File: src/rtl/mag_cmp_pkg.sv
// Shared types for the sequential magnitude comparator.
//   state_t   : controller states
//   cmp_res_t : one-hot result flags {gt, eq, lt}
//   idx_width : width of the digit index counter (never below 1 bit)
package mag_cmp_pkg;

    typedef enum logic [1:0] {
        IDLE = 2'd0,
        CMP  = 2'd1,
        DONE = 2'd2
    } state_t;

    typedef struct packed {
        logic gt;
        logic eq;
        logic lt;
    } cmp_res_t;

    function automatic int idx_width(input int n);
        return (n > 1) ? $clog2(n) : 1;
    endfunction

endpackage

File: src/rtl/cmp_digit.sv
// Combinational unsigned compare of one digit pair.
//   a_i, b_i : digit operands (DIGIT bits)
//   gt_o     : a_i > b_i
//   lt_o     : a_i < b_i   (equal when neither is set)
module cmp_digit #(
    parameter int DIGIT = 4
) (
    input  logic [DIGIT-1:0] a_i,
    input  logic [DIGIT-1:0] b_i,
    output logic             gt_o,
    output logic             lt_o
);

    assign gt_o = (a_i > b_i);
    assign lt_o = (a_i < b_i);

endmodule

File: src/rtl/mag_cmp_seq.sv
// Multi-cycle magnitude comparator. Walks A and B MSB-first, DIGIT bits per
// clock, and stops at the first differing digit.
//   clk, rst         : clock, synchronous active-high reset
//   start            : request a compare (taken only in IDLE)
//   signed_i         : 1 = two's-complement operands, sampled with start
//   A, B             : operands, sampled on the accepting edge
//   busy             : high from the cycle after acceptance through done
//   done             : one-cycle pulse, flags valid from this cycle
//   AgtB, AeqB, AltB : result flags, held until the next done
//
// state | meaning
// IDLE  | waiting for start; flags hold the last result
// CMP   | comparing digit idx of the captured operands
// DONE  | result latched, done pulse; start ignored
module mag_cmp_seq
    import mag_cmp_pkg::*;
#(
    parameter int WIDTH = 16,
    parameter int DIGIT = 4
) (
    input  logic             clk,
    input  logic             rst,
    input  logic             start,
    input  logic             signed_i,
    input  logic [WIDTH-1:0] A,
    input  logic [WIDTH-1:0] B,
    output logic             busy,
    output logic             done,
    output logic             AgtB,
    output logic             AeqB,
    output logic             AltB
);

    localparam int N  = WIDTH / DIGIT;
    localparam int IW = idx_width(N);

    if (DIGIT < 1) begin : g_bad_digit
        $error("mag_cmp_seq: DIGIT must be >= 1");
    end
    if ((DIGIT >= 1) && ((WIDTH % DIGIT) != 0)) begin : g_bad_split
        $error("mag_cmp_seq: DIGIT must divide WIDTH");
    end
    if (WIDTH < 2) begin : g_bad_width
        $error("mag_cmp_seq: WIDTH must be >= 2");
    end

    state_t           state_q, state_d;
    logic [WIDTH-1:0] a_q, a_d;
    logic [WIDTH-1:0] b_q, b_d;
    logic [IW-1:0]    idx_q, idx_d;
    cmp_res_t         res_q, res_d;

    logic [WIDTH-1:0] a_sh, b_sh;
    logic [DIGIT-1:0] a_dig, b_dig;
    logic             dig_gt, dig_lt;
    logic [WIDTH-1:0] bias;

    // Flipping the sign bit of both operands maps two's-complement order onto
    // unsigned order, so the datapath only ever does unsigned compares.
    assign bias = {signed_i, {(WIDTH-1){1'b0}}};

    assign a_sh  = a_q >> (idx_q * DIGIT);
    assign b_sh  = b_q >> (idx_q * DIGIT);
    assign a_dig = a_sh[DIGIT-1:0];
    assign b_dig = b_sh[DIGIT-1:0];

    cmp_digit #(.DIGIT(DIGIT)) u_cmp_digit (
        .a_i  (a_dig),
        .b_i  (b_dig),
        .gt_o (dig_gt),
        .lt_o (dig_lt)
    );

    always_ff @(posedge clk) begin
        if (rst) begin
            state_q <= IDLE;
            a_q     <= '0;
            b_q     <= '0;
            idx_q   <= '0;
            res_q   <= '0;
        end else begin
            state_q <= state_d;
            a_q     <= a_d;
            b_q     <= b_d;
            idx_q   <= idx_d;
            res_q   <= res_d;
        end
    end

    always_comb begin
        state_d = state_q;
        a_d     = a_q;
        b_d     = b_q;
        idx_d   = idx_q;
        res_d   = res_q;
        unique case (state_q)
            IDLE: begin
                if (start) begin
                    a_d     = A ^ bias;
                    b_d     = B ^ bias;
                    idx_d   = IW'(N - 1);
                    state_d = CMP;
                end
            end
            CMP: begin
                if (dig_gt || dig_lt) begin
                    res_d   = '{gt: dig_gt, eq: 1'b0, lt: dig_lt};
                    state_d = DONE;
                end else if (idx_q == '0) begin
                    res_d   = '{gt: 1'b0, eq: 1'b1, lt: 1'b0};
                    state_d = DONE;
                end else begin
                    idx_d = idx_q - IW'(1);
                end
            end
            DONE: begin
                state_d = IDLE;
            end
            default: begin
                state_d = IDLE;
            end
        endcase
    end

    always_comb begin
        busy = (state_q != IDLE);
        done = (state_q == DONE);
        AgtB = res_q.gt;
        AeqB = res_q.eq;
        AltB = res_q.lt;
    end

endmodule
File: config.mk
export PLATFORM = asap7
export DESIGN_NAME = mag_cmp_seq
export DESIGN_NICKNAME = d
export VERILOG_FILES = /design/src/rtl/mag_cmp_pkg.sv /design/src/rtl/cmp_digit.sv /design/src/rtl/mag_cmp_seq.sv
export SDC_FILE = /design/constraint.sdc
export NUM_CORES = 1
export LEC_CHECK = 0
export BUFFER_PORTS_ARGS = -buffer_cell BUFx2_ASAP7_75t_R
export CAP_MARGIN = 20
export CELL_PAD_IN_SITES_DETAIL_PLACEMENT = 1
export CELL_PAD_IN_SITES_GLOBAL_PLACEMENT = 1
export CORE_MARGIN = 1.5
export CORE_UTILIZATION = 40
export CORNER = WC
export CTS_BUF_LIST = BUFx8_ASAP7_75t_R
export CTS_CLUSTER_SIZE = 28
export DETAILED_ROUTE_END_ITERATION = 12
export PLACE_DENSITY_LB_ADDON = 0.2
export SLEW_MARGIN = 0
export SYNTH_ARGS = -nofsm -noshare
export SYNTH_HDL_FRONTEND = slang
export SYNTH_SLANG_ARGS = --single-unit
export TNS_END_PERCENT = 50
File: constraint.sdc
# times in ps, capacitances in fF
create_clock -name clk -period 1427 [get_ports clk]
set_input_delay 71.35 -clock clk [delete_from_list [all_inputs] [get_ports clk]]
set_output_delay 71.35 -clock clk [all_outputs]
set_load 2 [all_outputs]
File: asap7_excerpts/config.mk
# From asap7/config.mk (excerpt)
# A value set with ?= is a default, which the design's own settings replace.
export DONT_USE_CELLS          = *x1p*_ASAP7* *xp*_ASAP7*
export DONT_USE_CELLS          += SDF* ICG*
export PLACE_DENSITY ?= 0.60
export MIN_ROUTING_LAYER       ?= M2
export MIN_CLK_ROUTING_LAYER   ?= M4
export MAX_ROUTING_LAYER       ?= M7
File: asap7_excerpts/tech.lef
# From asap7/lef/asap7_tech_1x_201209.lef (excerpt)
LAYER M1
  TYPE ROUTING ;
  DIRECTION VERTICAL ;
  PITCH 0.036 ;
  WIDTH 0.018 ;
END M1
LAYER M2
  TYPE ROUTING ;
  DIRECTION HORIZONTAL ;
  WIDTH 0.018 ;
  PITCH 0.045 0.036 ;
END M2
LAYER M3
  TYPE ROUTING ;
  DIRECTION VERTICAL ;
  PITCH 0.036 ;
  WIDTH 0.018 ;
END M3
LAYER M4
  TYPE ROUTING ;
  DIRECTION HORIZONTAL ;
  PITCH 0.048 ;
  WIDTH 0.024 ;
END M4
LAYER M5
  TYPE ROUTING ;
  DIRECTION VERTICAL ;
  PITCH 0.048 ;
  WIDTH 0.024 ;
END M5
LAYER M6
  TYPE ROUTING ;
  DIRECTION HORIZONTAL ;
  PITCH 0.064 ;
  WIDTH 0.032 ;
END M6
LAYER M7
  TYPE ROUTING ;
  DIRECTION VERTICAL ;
  PITCH 0.064 ;
  WIDTH 0.032 ;
  TYPE ROUTING ;
  DIRECTION VERTICAL ;
END M7
# From asap7/lef/asap7sc7p5t_28_R_1x_220121a.lef (excerpt)
SITE asap7sc7p5t
  CLASS CORE ;
  SIZE 0.054 BY 0.270 ;
END asap7sc7p5t
File: asap7_excerpts/setRC.tcl
# From asap7/setRC.tcl (excerpt)
# Resistance in kohm and capacitance in fF, per um of wire. Final timing uses extracted values instead.
set_layer_rc -layer M2 -resistance 4.62311E-02 -capacitance 1.84542E-01
set_layer_rc -layer M3 -resistance 3.63251E-02 -capacitance 1.53955E-01
set_layer_rc -layer M4 -resistance 2.03083E-02 -capacitance 1.89434E-01
set_layer_rc -layer M5 -resistance 1.93005E-02 -capacitance 1.71593E-01
set_layer_rc -layer M6 -resistance 1.18619E-02 -capacitance 1.76146E-01
set_layer_rc -layer M7 -resistance 1.25311E-02 -capacitance 1.47030E-01
set_wire_rc -signal -resistance 3.23151E-02 -capacitance 1.73323E-01
set_wire_rc -clock -resistance 5.13971E-02 -capacitance 1.44549E-01
File: asap7_excerpts/cells.lib
/* Excerpt of the cell library that the flow read, with its values unchanged. It holds, for a
   selection of cell families, the type with the most total area after synthesis of run 1. Some
   cells of the worst setup path after layout of run 1 are included. Delay tables are given for some
   arcs of that path. Of an arc's conditions, only those that set its delay on the path are kept.
   All files have the units and conditions of the first. Other cells, attributes and tables are
   omitted. */
/* asap7/lib/NLDM/asap7sc7p5t_AO_RVT_SS_nldm_211120.lib.gz */
library (asap7sc7p5t_AO_RVT_SS_nldm_211120) {
  delay_model : table_lookup;
  capacitive_load_unit (1,ff);
  leakage_power_unit : "1pW";
  time_unit : "1ps";
  voltage_unit : "1V";
  nom_temperature : 100;
  nom_voltage : 0.63;
  operating_conditions (PVT_0P63V_100C) {
    process : 1;
    temperature : 100;
    voltage : 0.63;
  }
  lu_table_template (delay_template_7x7_x1) {
    variable_1 : input_net_transition;
    variable_2 : total_output_net_capacitance;
  }
  cell (AOI211x1_ASAP7_75t_R) {
    area : 0.17496;
    pin (Y) {
      direction : output;
      function : "(!A1 * !B * !C) + (!A2 * !B * !C)";
      max_capacitance : 46.08;
      timing () {
        related_pin : "B";
        timing_sense : negative_unate;
        timing_type : combinational;
        when : "(!A1 * A2 * !C)";
        cell_rise (delay_template_7x7_x1) {
          index_1 ("5, 10, 20, 40, 80, 160, 320");
          index_2 ("0.72, 1.44, 2.88, 5.76, 11.52, 23.04, 46.08");
          values ( \
            "19.316, 26.2156, 39.914, 67.2047, 121.711, 230.675, 448.6", \
            "20.5107, 27.4455, 41.1606, 68.4948, 123.004, 231.976, 449.908", \
            "22.7881, 29.7859, 43.5676, 70.8626, 125.471, 234.394, 452.334", \
            "26.772, 34.2965, 48.1468, 75.5967, 130.016, 239.151, 456.936", \
            "31.9448, 41.0821, 56.8921, 84.7029, 139.31, 248.584, 466.319", \
            "38.5189, 50.0013, 69.4632, 101.938, 158.621, 267.547, 484.82", \
            "45.9894, 60.5177, 85.6927, 126.368, 192.575, 306.19, 522.68" \
          );
        }
      }
    }
    pin (A1) {
      direction : input;
      capacitance : 0.760731;
      rise_capacitance : 0.758134;
      fall_capacitance : 0.760731;
    }
    pin (A2) {
      direction : input;
      capacitance : 0.842862;
      rise_capacitance : 0.833361;
      fall_capacitance : 0.842862;
    }
    pin (B) {
      direction : input;
      capacitance : 0.820116;
      rise_capacitance : 0.811382;
      fall_capacitance : 0.820116;
    }
    pin (C) {
      direction : input;
      capacitance : 0.904409;
      rise_capacitance : 0.904409;
      fall_capacitance : 0.901558;
    }
  }
}
/* asap7/lib/NLDM/asap7sc7p5t_INVBUF_RVT_SS_nldm_220122.lib.gz */
library (asap7sc7p5t_INVBUF_RVT_SS_nldm_211120) {
  cell (BUFx2_ASAP7_75t_R) {
    area : 0.0729;
    leakage_power () {
      value : 1885.9;
    }
    pin (Y) {
      direction : output;
      function : "A";
      max_capacitance : 92.16;
    }
    pin (A) {
      direction : input;
      capacitance : 0.5065;
      rise_capacitance : 0.5065;
      fall_capacitance : 0.506375;
    }
  }
}
/* asap7/lib/NLDM/asap7sc7p5t_OA_RVT_SS_nldm_211120.lib.gz */
library (asap7sc7p5t_OA_RVT_SS_nldm_211120) {
  lu_table_template (delay_template_7x7_x1) {
    variable_1 : input_net_transition;
    variable_2 : total_output_net_capacitance;
  }
  cell (OA211x2_ASAP7_75t_R) {
    area : 0.11664;
    leakage_power () {
      value : 2244.72;
    }
    pin (Y) {
      direction : output;
      function : "(A1 * B * C) + (A2 * B * C)";
      max_capacitance : 92.16;
      timing () {
        related_pin : "A2";
        timing_sense : positive_unate;
        timing_type : combinational;
        cell_fall (delay_template_7x7_x1) {
          index_1 ("5, 10, 20, 40, 80, 160, 320");
          index_2 ("1.44, 2.88, 5.76, 11.52, 23.04, 46.08, 92.16");
          values ( \
            "48.666, 54.7872, 64.5092, 80.645, 109.886, 166.202, 278.06", \
            "50.0065, 56.1222, 65.7965, 82.0525, 111.264, 167.607, 279.45", \
            "52.4528, 58.554, 68.2722, 84.5117, 113.744, 170.089, 281.951", \
            "58.2497, 64.3504, 74.0541, 90.2688, 119.549, 175.933, 287.756", \
            "70.5449, 76.6304, 86.3603, 102.518, 131.786, 188.052, 299.871", \
            "88.66, 95.2225, 105.325, 122.179, 151.641, 207.836, 319.654", \
            "113.472, 120.685, 131.54, 148.657, 179.026, 235.326, 346.927" \
          );
        }
      }
    }
    pin (A1) {
      direction : input;
      capacitance : 0.452518;
      rise_capacitance : 0.450054;
      fall_capacitance : 0.452518;
    }
    pin (A2) {
      direction : input;
      capacitance : 0.481403;
      rise_capacitance : 0.481403;
      fall_capacitance : 0.480953;
    }
    pin (B) {
      direction : input;
      capacitance : 0.364942;
      rise_capacitance : 0.364942;
      fall_capacitance : 0.359935;
    }
    pin (C) {
      direction : input;
      capacitance : 0.375156;
      rise_capacitance : 0.375156;
      fall_capacitance : 0.368269;
    }
  }
}
/* asap7/lib/NLDM/asap7sc7p5t_SEQ_RVT_SS_nldm_220123.lib */
library (asap7sc7p5t_SEQ_RVT_SS_nldm_220123) {
  cell (DFFHQNx1_ASAP7_75t_R) {
    area : 0.2916;
    leakage_power () {
      value : 3148.24;
    }
    pin (QN) {
      direction : output;
      function : "IQN";
      max_capacitance : 46.08;
    }
    pin (CLK) {
      direction : input;
      capacitance : 0.446638;
      rise_capacitance : 0.446567;
      fall_capacitance : 0.446638;
    }
    pin (D) {
      direction : input;
      capacitance : 0.524726;
      rise_capacitance : 0.524726;
      fall_capacitance : 0.518657;
    }
    ff (IQN,IQNN) {
      clocked_on : "CLK";
      next_state : "!D";
    }
  }
}
/* asap7/lib/NLDM/asap7sc7p5t_SIMPLE_RVT_SS_nldm_211120.lib.gz */
library (asap7sc7p5t_SIMPLE_RVT_SS_nldm_211120) {
  lu_table_template (delay_template_7x7_x1) {
    variable_1 : input_net_transition;
    variable_2 : total_output_net_capacitance;
  }
  cell (OR4x1_ASAP7_75t_R) {
    area : 0.10206;
    pin (Y) {
      direction : output;
      function : "(A) + (B) + (C) + (D)";
      max_capacitance : 46.08;
      timing () {
        related_pin : "D";
        timing_sense : positive_unate;
        timing_type : combinational;
        cell_fall (delay_template_7x7_x1) {
          index_1 ("5, 10, 20, 40, 80, 160, 320");
          index_2 ("0.72, 1.44, 2.88, 5.76, 11.52, 23.04, 46.08");
          values ( \
            "56.8821, 63.1783, 73.3117, 90.016, 119.582, 175.923, 287.422", \
            "57.9101, 64.2198, 74.318, 91.0416, 120.609, 176.954, 288.462", \
            "59.705, 66.0229, 76.118, 92.8381, 122.403, 178.752, 290.258", \
            "62.8918, 69.2171, 79.3043, 96.0238, 125.631, 181.93, 293.455", \
            "68.3739, 74.7798, 84.9038, 101.72, 131.353, 187.615, 299.114", \
            "75.2236, 81.9544, 92.5313, 109.861, 140.027, 196.596, 308.073", \
            "85.4376, 92.6479, 103.887, 121.816, 152.666, 209.758, 321.758" \
          );
        }
      }
    }
    pin (A) {
      direction : input;
      capacitance : 0.553988;
      rise_capacitance : 0.553988;
      fall_capacitance : 0.55117;
    }
    pin (B) {
      direction : input;
      capacitance : 0.50988;
      rise_capacitance : 0.503481;
      fall_capacitance : 0.50988;
    }
    pin (C) {
      direction : input;
      capacitance : 0.505853;
      rise_capacitance : 0.497947;
      fall_capacitance : 0.505853;
    }
    pin (D) {
      direction : input;
      capacitance : 0.524946;
      rise_capacitance : 0.515291;
      fall_capacitance : 0.524946;
    }
  }
}
======== The excerpt's cells in the synthesized netlist of run 1 ========
instances and area
  library cell                   count  area of all instances (sq um)
  DFFHQNx1                       39     11.372
  OA211x2                        47     5.482
  BUFx2                          44     3.208
  AOI211x1                       3      0.525
  OR4x1                          2      0.204
  types not in the excerpt (21)  107    10.950
  total                          242    31.741

======== Slew, load and delay along the final worst setup path of run 1 ========
With extracted wires. A load is pins plus wire; the timer also models wire resistance, so a delay can differ from the table's value at that load.
launch
  kind .................................... reg2reg
  launch clock arrival .................... 67.4 ps
arc by arc
  library cell  pins       edge in and out  input wire delay (ps)  input slew (ps)  fanout  load capacitance (fF)  cell delay (ps)  output arrival (ps)
  DFFHQNx1      CLK -> QN  rise -> rise     0.0                    24.3             9       6.43                   121.3            188.7
  BUFx2         A -> Y     rise -> rise     0.4                    109.1            19      14.62                  93.7             282.8
  INVx2         A -> Y     rise -> fall     3.5                    117.5            9       7.48                   56.5             342.9
  AO211x2       A2 -> Y    fall -> fall     1.2                    66.9             2       1.32                   46.6             390.6
  OA211x2       C -> Y     fall -> fall     0.1                    18.2             2       1.16                   58.4             449.1
  OR4x1         D -> Y     fall -> fall     0.1                    22.5             2       2.13                   71.1             520.3
  OR4x1         D -> Y     fall -> fall     0.3                    37.8             5       3.95                   84.9             605.5
  OA211x2       A2 -> Y    fall -> fall     0.2                    56.9             1       0.86                   61.0             666.7
  AOI211x1      B -> Y     fall -> rise     0.1                    22.8             1       0.59                   22.1             688.9
at the end point
  arrival ................................. 688.9 ps
  required time ........................... 1470.6 ps
  setup slack ............................. 781.8 ps

==> run summary, run 1 <==
The logic depth of the worst register-to-register path is 8. The signal on the critical path passes through BUFx2 -> INVx2 -> AO211x2 -> OA211x2 -> OR4x1 -> OR4x1 -> OA211x2 -> AOI211x1. In the finished design, the share of the clock period the worst path needs comes to 0.4522. The via count of the routed design came out at roughly 2,000.

The I/O pin count is between 40 and 50. The starting utilization of the core area came out at 0.4148. For this design, the sink count on the clock tree is 39. In this run, post-CTS repair resized a total of 0 instances. The detailed router finished its first iteration with 45 violations. The total grt overflow came out at 0.

The cell type group with the largest total delay on the critical path is compound AO/OA/AOI/OAI gates. Clock-pin slew was measured on the worst setup and hold paths at between 20 and 25 ps. In this run the worst setup path begins at idx_q[1]$_SDFFE_PP0P_. The detailed placement HPWL came out at 429.1 µm. The worst setup path is launched from a flop. The count of distinct cell types in the synthesized netlist is 26. The die boundary width came out at 11.91 µm. The total area inside the core boundary comes to around 77 µm². The maximum cell stage delay along the critical path is 121 ps.

The fraction of layout cells with a size suffix above 1 is 0.5223. A synthesized cell averages ~0.13 µm². The cell at the root of the clock tree is BUFx8_ASAP7_75t_R. The maximum buffer depth of the clock tree is 2. The net count after synthesis came out at approximately 280. Once detail routing completed, the nets flagged for antenna violations numbered 0. In the layout the commonest cells are OA211x2_ASAP7_75t_R (47), BUFx2_ASAP7_75t_R (44), DFFHQNx1_ASAP7_75t_R (39). From synthesis to final layout, the design area changed by 7.624%. In this run the number of H-tree levels came out at 2.

The clock latency on the worst-skew pair is about 68 ps. The flip-flop and latch count after synthesis is 39. The total buffers and inverters traversed by the critical path is 2. The worst setup path is captured at a flop. The average wire per standard cell came out at 1.859 µm.

The worst register-to-register path begins at idx_q[1]$_SDFFE_PP0P_. The sequential element share of the synthesized area came out at 0.3583. The wire length of the first global-routing pass is approximately 900 µm.

The worst setup skew after layout came out at about 3.3 ps. Setup repair after global routing left no endpoint under its margin. Setup violations remaining at the end of the flow were counted as 0. The count of input and output buffers is 40.

The number of violations of the max-capacitance limit came out at 0. The number of buffers inserted for hold repair after clock tree synthesis is 0. IR analysis of the VDD net gives a maximum drop of ~0.59 mV. The max-slew violation count was 0. The post-detailed-route via-to-cell ratio is ~6.4. The number of global-route vias before repair is 1,911. The pre-CTS setup slack is 785.6 ps.

The internal reg-to-reg setup slack came out at ~800 ps. The critical path is of the reg2reg type. The slew at the pin closest to its max-slew limit is approximately 240 ps. The path with the worst hold slack has its endpoint at idx_q[0]$_SDFFE_PP0P_. For this design the ratio of total power to cell area is between 2000 and 2500 nW/µm². The number of placement rows came out at 32. The minimum period implied by the final worst setup slack came out at between 600 and 700 ps. In the final timing run, aggregate negative setup slack is 0 ps. TritonCTS built the clock tree. The total inserted antenna cells is 0. Leaving out fill and tap cells, the most frequent cell in the layout is OA211x2_ASAP7_75t_R. Counting every instance in the synthesized netlist gives ~240. The TritonCTS buffer count is 5.

Across all setup checks in the final design, the least slack found is just under 800 ps. The run finished with clean final reports. The placer's final routability congestion estimate came out at ~0.54. In this run the most critical hold path is launched from rst. The total leakage power is 360.9 nW. The final standard cell area without fillers came out at around 34 µm². In this run the tightest slew margin relative to its limit is 0.2580. The capture point of the worst reg-to-reg path is idx_q[0]$_SDFFE_PP0P_.

The final wirelength came out at approximately 580 µm. The die footprint is 141.8 µm². The overall global routing resource usage is 0.05121. The number of cells traversed by the worst hold path came out at 2. The hold violation total from the final report was 0.

For this run, design rule violations remaining after detail routing come to 0. Entering global routing, the biggest net connects 38 pins. The top achievable clock speed is about 1.5 GHz. STA puts the critical path data arrival time at 689 ps. The die is 11.91 µm tall. The min-delay analysis places its worst path in the category in2reg. The setup fix buffers added after clock tree synthesis came out at 0.

The data required time at the worst endpoint came out at about 1500 ps. The count of synthesis-stage warnings from yosys came out at 1. The post-synthesis instance area is about 32 µm².

The total cell area at the placement stage came out at between 30 and 40 µm². After the last flow step, the layout net total stands at roughly 280. The first-pass iteration count of the detailed router is 2. The slowest stage cell on the critical path is DFFHQNx1_ASAP7_75t_R. The maximum fanout encountered on the critical timing path is 19.
[per-layer routing]
layer | wire length (µm) | share of wire | GRT usage
M2 | 255 | 0.44 | 0.1152
M3 | 263 | 0.46 | 0.09666
M4 | 32 | 0.055 | 0.01957
M5 | 27 | 0.047 | 0.01867
M6 | 0 | 0 | 0
M7 | 0 | 0 | 0
[cells by family after synthesis]
logic type,after synthesis,synth area share
compound gates,75,0.3124
xor+xnor,2,0.01011
buf+inv,64,0.1406
flops,39,0.3583
simple gates,62,0.1787
[how the worst max path moves through the flow]
| stage | slack (ps) | end | depth (start not counted) |
|---|---|---|---|
| 3_3_place_gp | 793 | idx_q[0]$_SDFFE_PP0P_ | 8 |
| 2_1_floorplan | 915 | idx_q[0]$_SDFFE_PP0P_ | 9 |
| 6_report | 782 | idx_q[0]$_SDFFE_PP0P_ | 8 |
| 4_1_cts | 784 | idx_q[0]$_SDFFE_PP0P_ | 8 |
| 5_1_grt | 764 | idx_q[0]$_SDFFE_PP0P_ | 8 |
| 3_5_place_dp | 786 | idx_q[0]$_SDFFE_PP0P_ | 8 |
[Yosys cell counts]
cell	count	area, µm²
OA211x2_ASAP7_75t_R	47	5.482
BUFx2_ASAP7_75t_R	44	3.208
DFFHQNx1_ASAP7_75t_R	39	11.37
NAND2x1_ASAP7_75t_R	36	3.149
INVx1_ASAP7_75t_R	16	0.6998
AND2x2_ASAP7_75t_R	14	1.225
AO211x2_ASAP7_75t_R	10	2.333
AO21x1_ASAP7_75t_R	10	0.8748
NOR2x1_ASAP7_75t_R	4	0.3499
AOI211x1_ASAP7_75t_R	3	0.5249
NOR3x1_ASAP7_75t_R	2	0.3208
OR4x1_ASAP7_75t_R	2	0.2041
XOR2x2_ASAP7_75t_R	2	0.3208
AND2x4_ASAP7_75t_R	1	0.1458
AND3x1_ASAP7_75t_R	1	0.08748
AND4x1_ASAP7_75t_R	1	0.1021
AO221x1_ASAP7_75t_R	1	0.1458
AO22x1_ASAP7_75t_R	1	0.1312
AOI221x1_ASAP7_75t_R	1	0.2041
BUFx12f_ASAP7_75t_R	1	0.2624
BUFx3_ASAP7_75t_R	1	0.08748
BUFx6f_ASAP7_75t_R	1	0.1458
INVx2_ASAP7_75t_R	1	0.05832
OA21x2_ASAP7_75t_R	1	0.1021
OAI21x1_ASAP7_75t_R	1	0.1166
OR2x2_ASAP7_75t_R	1	0.08748
[registers in the layout (all words and copies together) (netlist names)]
| signal | flops |
|---|---|
| AeqB | 1 |
| AgtB | 1 |
| AltB | 1 |
| a_q | 16 |
| b_q | 16 |
| idx_q | 2 |
| state_q | 2 |
[through the flow]
stage	cells	utilization	hold slack [ps]	total power, W
6_report	311	0.4465	31.38	0.00006890
5_1_grt	311	0.4465	30.97	0.00007130
4_1_cts	311	0.4465	31.06	0.00006934
3_5_place_dp	303	0.4327	105.9	0.00005123
3_3_place_gp	303	0.4327	105.2	0.00005116
2_1_floorplan	242	-	64.35	0.00005044
[report_power, final]
part / switching (W) / internal, W
Clock: 0.00000872 / 0.00000975
Sequential: 0.00000196 / 0.0000290
Combinational: 0.00000875 / 0.0000104
Total: 0.0000194 / 0.0000491
[final cells by class]
type	count	area (µm²)
Tap cell	64	1.866
Clock inverter	3	0.1750
Sequential cell	39	11.37
Clock buffer	5	0.8748
Multi-Input combinational cell	139	15.91
Timing Repair Buffer	44	3.208
Fill cell	509	42.35
Inverter	17	0.7582
Note: power is estimated with default switching activity, not from simulation.
==> run 2, diff against run 1 <==
==> constraint.sdc (replaced) <==
# times in ps, capacitances in fF
create_clock -name clk -period 600 [get_ports clk]
set_input_delay 30 -clock clk [delete_from_list [all_inputs] [get_ports clk]]
set_output_delay 30 -clock clk [all_outputs]
set_load 2 [all_outputs]
==> run summary, run 2 (synthesis gave the netlist of run 1 again) <==
The first-pass iteration count of the detailed router is 4 (+2). The wire length of the first global-routing pass came out at 950 µm (+2.8%). The die boundary width is 11.91 µm (unchanged).

Setup repair after global routing left no endpoint under its margin. The share of total power in sequential cells was 0.427 (-0.023). The accumulated negative setup slack is 0 ps (unchanged). The run finished with clean final reports.

The starting utilization of the core area came out at 0.4148 (unchanged). The average wire per standard cell came to 1.857 µm (about the same). The placeable core region is 76.52 µm² (unchanged). The power density normalized to cell area is 4939 nW/µm² (+140%).

The placer's final routability congestion estimate came to 0.5736 (+7.1%). The H-tree depth is 2 (unchanged). The count of input and output buffers is 40 (unchanged). The slew at the pin closest to its max-slew limit came out at 235.8 ps (-1.671 ps). The total DRC errors in the routed layout came out at 0 (unchanged).

The post-detailed-route via-to-cell ratio came out at 6.350 (-0.51%). The M3 track utilization from global routing was 0.09534 (-0.001318). The number of cells traversed by the worst hold path came out at 2 (unchanged). The number of nets in the finished design is 285 (+1.1%).

The number of placement rows was 32 (unchanged). The M2 usage came out at 0.1197 (+0.004516). The clock latency on the worst-skew pair came out at 68 ps (about the same). The overall global routing resource usage is 0.05276 (+0.001549).

The number of setup violations in the final report came to 0 (unchanged). The top achievable clock speed is 1.768 GHz (+14%). The I/O pin count came to 41 (unchanged). The minimum period implied by the final worst setup slack is 565.6 ps (-79.63 ps). The switching power as a share of total power came out at 0.2663 (-0.01577). The worst setup skew after layout came out at 3.473 ps (+0.2073 ps). The largest registers in the layout are a_q x16, b_q x16. The max-slew violation count was 0 (unchanged). The ratio of final minimum period to clock period came to 0.9427 (+0.4905). The clock edge transition at the registers on the reported setup and hold paths came out at 23 ps (about the same). The initial detailed-routing violation count is 39 (-13%). The switching power of the nets came to 0.00004550 W (+130%). The die outline height came out at 11.91 µm (unchanged). The synthesis-to-finish area growth came out at 9.002%.

The logic depth of the worst register-to-register path is 8 (unchanged). The library cells used most frequently in the layout, excluding fill and tap cells, are OA211x2_ASAP7_75t_R (47), BUFx2_ASAP7_75t_R (47), DFFHQNx1_ASAP7_75t_R (39). The tree is rooted in a BUFx8_ASAP7_75t_R. The worst setup path is captured at a flop. The total inserted antenna cells came out at 0 (unchanged). The global routing stage identified its most utilized layer as M2. TritonCTS built the clock tree. The TritonCTS buffer count is 5 (unchanged). The largest net degree at the start of global routing came out at 38 (unchanged).

The detailed placement HPWL came out at 443.4 µm (+3.3%). The count of antenna-violating nets left after detailed routing came out at 0 (unchanged). The worst path arrival time came out at 610 ps (-79 ps). The worst hold path terminates at a_q[11]$_SDFFE_PP0P_. The total grt overflow came out at 0 (unchanged). The total leakage power is 368.7 nW (+2.1%).

The proportion of power drawn by the clock network came to 0.299 (+0.031). The number of violations of the max-capacitance limit came to 0 (unchanged). In this run the critical register-to-register path is launched from idx_q[1]$_SDFFE_PP0P_. In this run the critical register-to-register path is captured at idx_q[0]$_SDFFE_PP0P_. The worst min-delay path category is in2reg.

The fraction of layout cells with a size suffix above 1 came out at 0.5240 (+0.001733). The overall power of the completed layout came out at 0.0001709 W (+150%). The startpoint of the tightest hold check path is A[11].

The internal reg-to-reg setup slack came out at 34 ps (-747 ps). The hold violation total from the final report is 0 (unchanged). The number of global-route vias before repair came out at 1,990 (+4.1%). The peak ir drop on the vdd network is 1.056 mV (+78%).

The via count of the routed design came out at 1,994 (+0.45%). The maximum fanout encountered on the critical timing path is 15 (-4). The number of fill cells is 508 (-0.20%). The final wirelength is 583 µm (+0.87%). The die footprint came out at 141.8 µm² (unchanged). The worst slew slack as a fraction of its limit came out at 0.2632 (+0.005222). The internal power came to 0.0001250 W (+150%).

The part of the total power dissipated in combinational logic came out at 0.274 (-0.007). The maximum buffer depth of the clock tree came to 2 (unchanged). The setup path with the least slack is of type reg2reg. The M4 capacity usage during global routing is 0.02101 (+0.001439). The critical path launch point type is a flop.

The data required time at the worst endpoint came out at 645 ps (-826 ps). The clock sink total came to 39 (unchanged).
==> run 2: changes by cell type in the layout (fill, tap and decap cells not counted) <==
cell and change:
INVx2_ASAP7_75t_R -3, BUFx2_ASAP7_75t_R +3, BUFx8_ASAP7_75t_R +2, INVx1_ASAP7_75t_R +1
==> run 2: repair_timing <==
item | 4_1_cts | 5_1_grt
hold buffers | 1 | 0
setup buffers | 0 | 0
resized for setup | 0 | 0
endpoints found under the hold margin | 2 | 0
==> run 2: worst max-delay path by stage <==
stage | start | end | slack [ps]
2_1_floorplan | idx_q[1]$_SDFFE_PP0P_ | idx_q[0]$_SDFFE_PP0P_ | 88
3_3_place_gp | idx_q[1]$_SDFFE_PP0P_ | idx_q[0]$_SDFFE_PP0P_ | 45
3_5_place_dp | idx_q[1]$_SDFFE_PP0P_ | idx_q[0]$_SDFFE_PP0P_ | 35
4_1_cts | idx_q[1]$_SDFFE_PP0P_ | idx_q[0]$_SDFFE_PP0P_ | 33
5_1_grt | idx_q[1]$_SDFFE_PP0P_ | idx_q[0]$_SDFFE_PP0P_ | 16
6_report | idx_q[1]$_SDFFE_PP0P_ | idx_q[0]$_SDFFE_PP0P_ | 34
==> run 2: power by group through the flow <==
stage	sequential (W)	combinational [W]	clock, W
3_5_place_dp	0.0000749	0.0000469	0
6_report	0.0000730	0.0000468	0.0000511
3_3_place_gp	0.0000750	0.0000467	0
2_1_floorplan	0.0000743	0.0000452	0
4_1_cts	0.0000731	0.0000473	0.0000518
5_1_grt	0.0000734	0.0000496	0.0000536
==> run 2: metal layers <==
metal	vias to the layer above	share of wire	routed length (µm)
M4	28	0.060	35
M2	1065	0.44	257
M6	0	0	0
M7	-	0	0
M5	0	0.051	30
M3	77	0.45	260
M1	824	-	-
==> run 2: area by class of cell <==
class	instances	area, µm²	area share
multi-input combinational	139	15.91	0.4598
sequential	39	11.37	0.3287
inverter	17	0.7582	0.02191
clock inverter	1	0.04374	0.001264
tap	64	1.866	0.05394
clock buffer	7	1.225	0.03540
timing repair buffer	47	3.426	0.09903
==> run 2: worst max-delay path, cell delays in order (launching register included) <==
cell                  delay (ps)
DFFHQNx1_ASAP7_75t_R          95
BUFx2_ASAP7_75t_R             72
NAND2x1_ASAP7_75t_R           21
OA211x2_ASAP7_75t_R           60
OA211x2_ASAP7_75t_R           53
OR4x1_ASAP7_75t_R             70
OR4x1_ASAP7_75t_R             84
OA211x2_ASAP7_75t_R           61
AOI211x1_ASAP7_75t_R          22
==> run 2: metrics by stage <==
step	setup slack [ps]	std cells	utilization	area, µm²	hold WS [ps]
CTS	33.35	314	0.4522	34.60	10.71
finish	34.39	314	0.4522	34.60	10.76
floorplan	87.89	242	-	31.74	23.00
global placement	44.76	305	0.4346	33.26	64.23
detailed placement	35.32	305	0.4346	33.26	64.66
global route	16.14	314	0.4522	34.60	9.166
==> run 3, diff against run 2 <==
--- a/config.mk
+++ b/config.mk
@@ -10,7 +10,7 @@
 export CELL_PAD_IN_SITES_DETAIL_PLACEMENT = 1
 export CELL_PAD_IN_SITES_GLOBAL_PLACEMENT = 1
 export CORE_MARGIN = 1.5
-export CORE_UTILIZATION = 40
+export CORE_UTILIZATION = 46
 export CORNER = WC
 export CTS_BUF_LIST = BUFx8_ASAP7_75t_R
 export CTS_CLUSTER_SIZE = 28
==> run summary, run 3 (synthesis gave the netlist of run 1 again) <==
The ratio of final minimum period to clock period is 0.9350 (-0.007716). The total cell area at the placement stage came to 33.23 µm² (about the same). The worst slew slack as a fraction of its limit came to 0.3440 (+0.08072). The worst setup path is launched from a flop. The cell count after placement came out at 302 (-0.98%). The I/O pin count is 41 (unchanged). The largest net degree at the start of global routing is 35 (-7.9%). The clock latency on the worst-skew pair came out at 68 ps (about the same).

The total grt overflow is 0 (unchanged). The M3 wire length is 235 µm (-9.6%). The max-slew violation count came to 0 (unchanged). The first-pass iteration count of the detailed router came out at 2 (-2). The die boundary width is 11.31 µm (-5.0%).

The average wire per standard cell is 1.794 µm (-3.4%). The number of global-route vias before repair came out at 1,941 (-2.5%). The data required time at the worst endpoint is 645 ps (about the same). The count of antenna-violating nets left after detailed routing was 0 (unchanged). The maximum fanout encountered on the critical timing path was 15 (unchanged). The start-to-end type of the worst setup path is reg2reg. The worst setup skew after layout was 3.188 ps (-0.2858 ps). The number of placement rows was 30 (-6.3%). The worst hold slack across all endpoints came out at 10.26 ps (-0.5049 ps). The top achievable clock speed was 1.783 GHz (+0.83%). The overall power of the completed layout came out at 0.0001655 W (-3.1%). The final standard cell area without fillers came out at 34.41 µm² (-0.55%). The initial detailed-routing violation count came out at 68 (+74%). The placer's final routability congestion estimate came out at 0.5623 (-2.0%). Walking the worst path, the cells encountered are BUFx2 -> AND2x2 -> AO211x2 -> OA211x2 -> OR4x1 -> OR4x1 -> OA211x2 -> AOI211x1. The minimum period implied by the final worst setup slack came out at 561.0 ps (-4.629 ps). The die outline height came to 11.31 µm (-5.0%). The number of violations of the max-capacitance limit came out at 0 (unchanged). The TritonCTS buffer count is 5 (unchanged).

The peak ir drop on the vdd network came out at 1.204 mV (+14%). TritonCTS built the clock tree. The H-tree depth came out at 2 (unchanged). The number of nets in the finished design came out at 286 (+0.35%). The total leakage power was 366.7 nW (-0.55%). The largest registers in the layout are a_q x16, b_q x16. The hold violation total from the final report is 0 (unchanged). The maximum cell stage delay along the critical path was 91 ps (-4 ps). The worst path arrival time came out at 606 ps (-4 ps). The accumulated negative setup slack is 0 ps (unchanged). The number of setup violations in the final report is 0 (unchanged). The slew at the pin closest to its max-slew limit is 209.9 ps (-25.83 ps). The slowest stage of the critical path belongs to the cell DFFHQNx1_ASAP7_75t_R. The placeable core region came out at 66.92 µm² (-13%). The starting utilization of the core area is 0.4743 (+0.05947).

The detailed placement HPWL is 430.7 µm (-2.9%). The synthesis-to-finish area growth is 8.405%. The clock sink total came to 39 (unchanged). The final non-filler cell total came out at 311 (-0.96%). In this run the critical register-to-register path is launched from idx_q[1]$_SDFFE_PP0P_. The total inserted antenna cells came out at 0 (unchanged).

The via count of the routed design came out at 2,014 (+1.0%). In the layout the commonest cells are OA211x2_ASAP7_75t_R (47), BUFx2_ASAP7_75t_R (47), DFFHQNx1_ASAP7_75t_R (39). The M2 wire length was 246 µm (-4.3%). The critical path starts at idx_q[1]$_SDFFE_PP0P_.

The run finished with clean final reports. The routed wire length on M4 came to 52 µm (+49%). The post-detailed-route via-to-cell ratio came to 6.476 (+2.0%). Setup repair after global routing left no endpoint under its margin. The die footprint was 127.8 µm² (-9.8%). The total DRC errors in the routed layout is 0 (unchanged).

The total buffers and inverters traversed by the critical path is 1 (unchanged). The kind of end point of the critical path is a flop. The maximum buffer depth of the clock tree came to 2 (unchanged).

The clock edge transition at the registers on the reported setup and hold paths was 25 ps (+2 ps). The cell type group with the largest total delay on the critical path is simple AND/OR/NAND/NOR gates. The final wirelength is 558 µm (-4.3%). The fraction of layout cells with a size suffix above 1 came out at 0.5299 (+0.005880). The startpoint identified for the worst hold timing path is B[12]. The count of input and output buffers came to 40 (unchanged).

In this run the clock root is driven by a BUFx8_ASAP7_75t_R. The wire length of the first global-routing pass is 924 µm (-2.7%). The overall global routing resource usage came out at 0.05685 (+0.004089). The power density normalized to cell area was 4810 nW/µm² (-2.6%). The worst min-delay path category is in2reg.
-- run 3: report_power, final --
group | total [W] | internal (W) | switching, W
clock network | 0.0000460 | 0.0000239 | 0.0000222
registers | 0.0000729 | 0.0000689 | 0.00000396
logic | 0.0000465 | 0.0000249 | 0.0000214
total | 0.000166 | 0.000118 | 0.0000475
-- run 3: worst reg2reg max path: cells and delay by family (launching register included) --
| kind | cells | stage delay, ps |
|---|---|---|
| AND/OR/NAND/NOR | 3 | 202 |
| AO/OA/AOI/OAI | 4 | 177 |
| flip-flops | 1 | 91 |
| buffers and inverters | 1 | 68 |
-- run 3: through the flow --
stage / util / setup slack [ps]
2_1_floorplan: - / 87.89
3_3_place_gp: 0.4965 / 47.10
3_5_place_dp: 0.4965 / 41.44
4_1_cts: 0.5142 / 38.94
5_1_grt: 0.5142 / 22.77
6_report: 0.5142 / 39.02
-- run 3: timing repair --
action | in CTS | in global routing
hold buffers | 1 | 0
setup endpoints to repair | 0 | 0
resized for setup | 0 | 0
setup buffers | 0 | 0
hold endpoints to repair | 2 | 0
-- run 3: worst paths after layout --
kind         slack, ps  depth (start not counted)               endpoint
max                 39                          8  idx_q[0]$_SDFFE_PP0P_
min                 10                          2   b_q[12]$_SDFFE_PP0P_
max reg2reg         39                          8  idx_q[0]$_SDFFE_PP0P_
min reg2reg        108                          2      AltB$_SDFFE_PP0P_
-- run 3: area by class of cell --
class	count	area, µm²
fill	465	32.51
multi-input combinational	139	15.91
sequential	39	11.37
timing repair buffer	48	3.514
tap	60	1.750
clock buffer	5	0.8748
inverter	17	0.7582
clock inverter	3	0.2333
-- run 3: metal layers --
layer	global-route usage	part of all wire
M6	0	0
M7	0	0
M4	0.03033	0.093
M5	0.01914	0.043
M2	0.1314	0.44
M3	0.09941	0.42
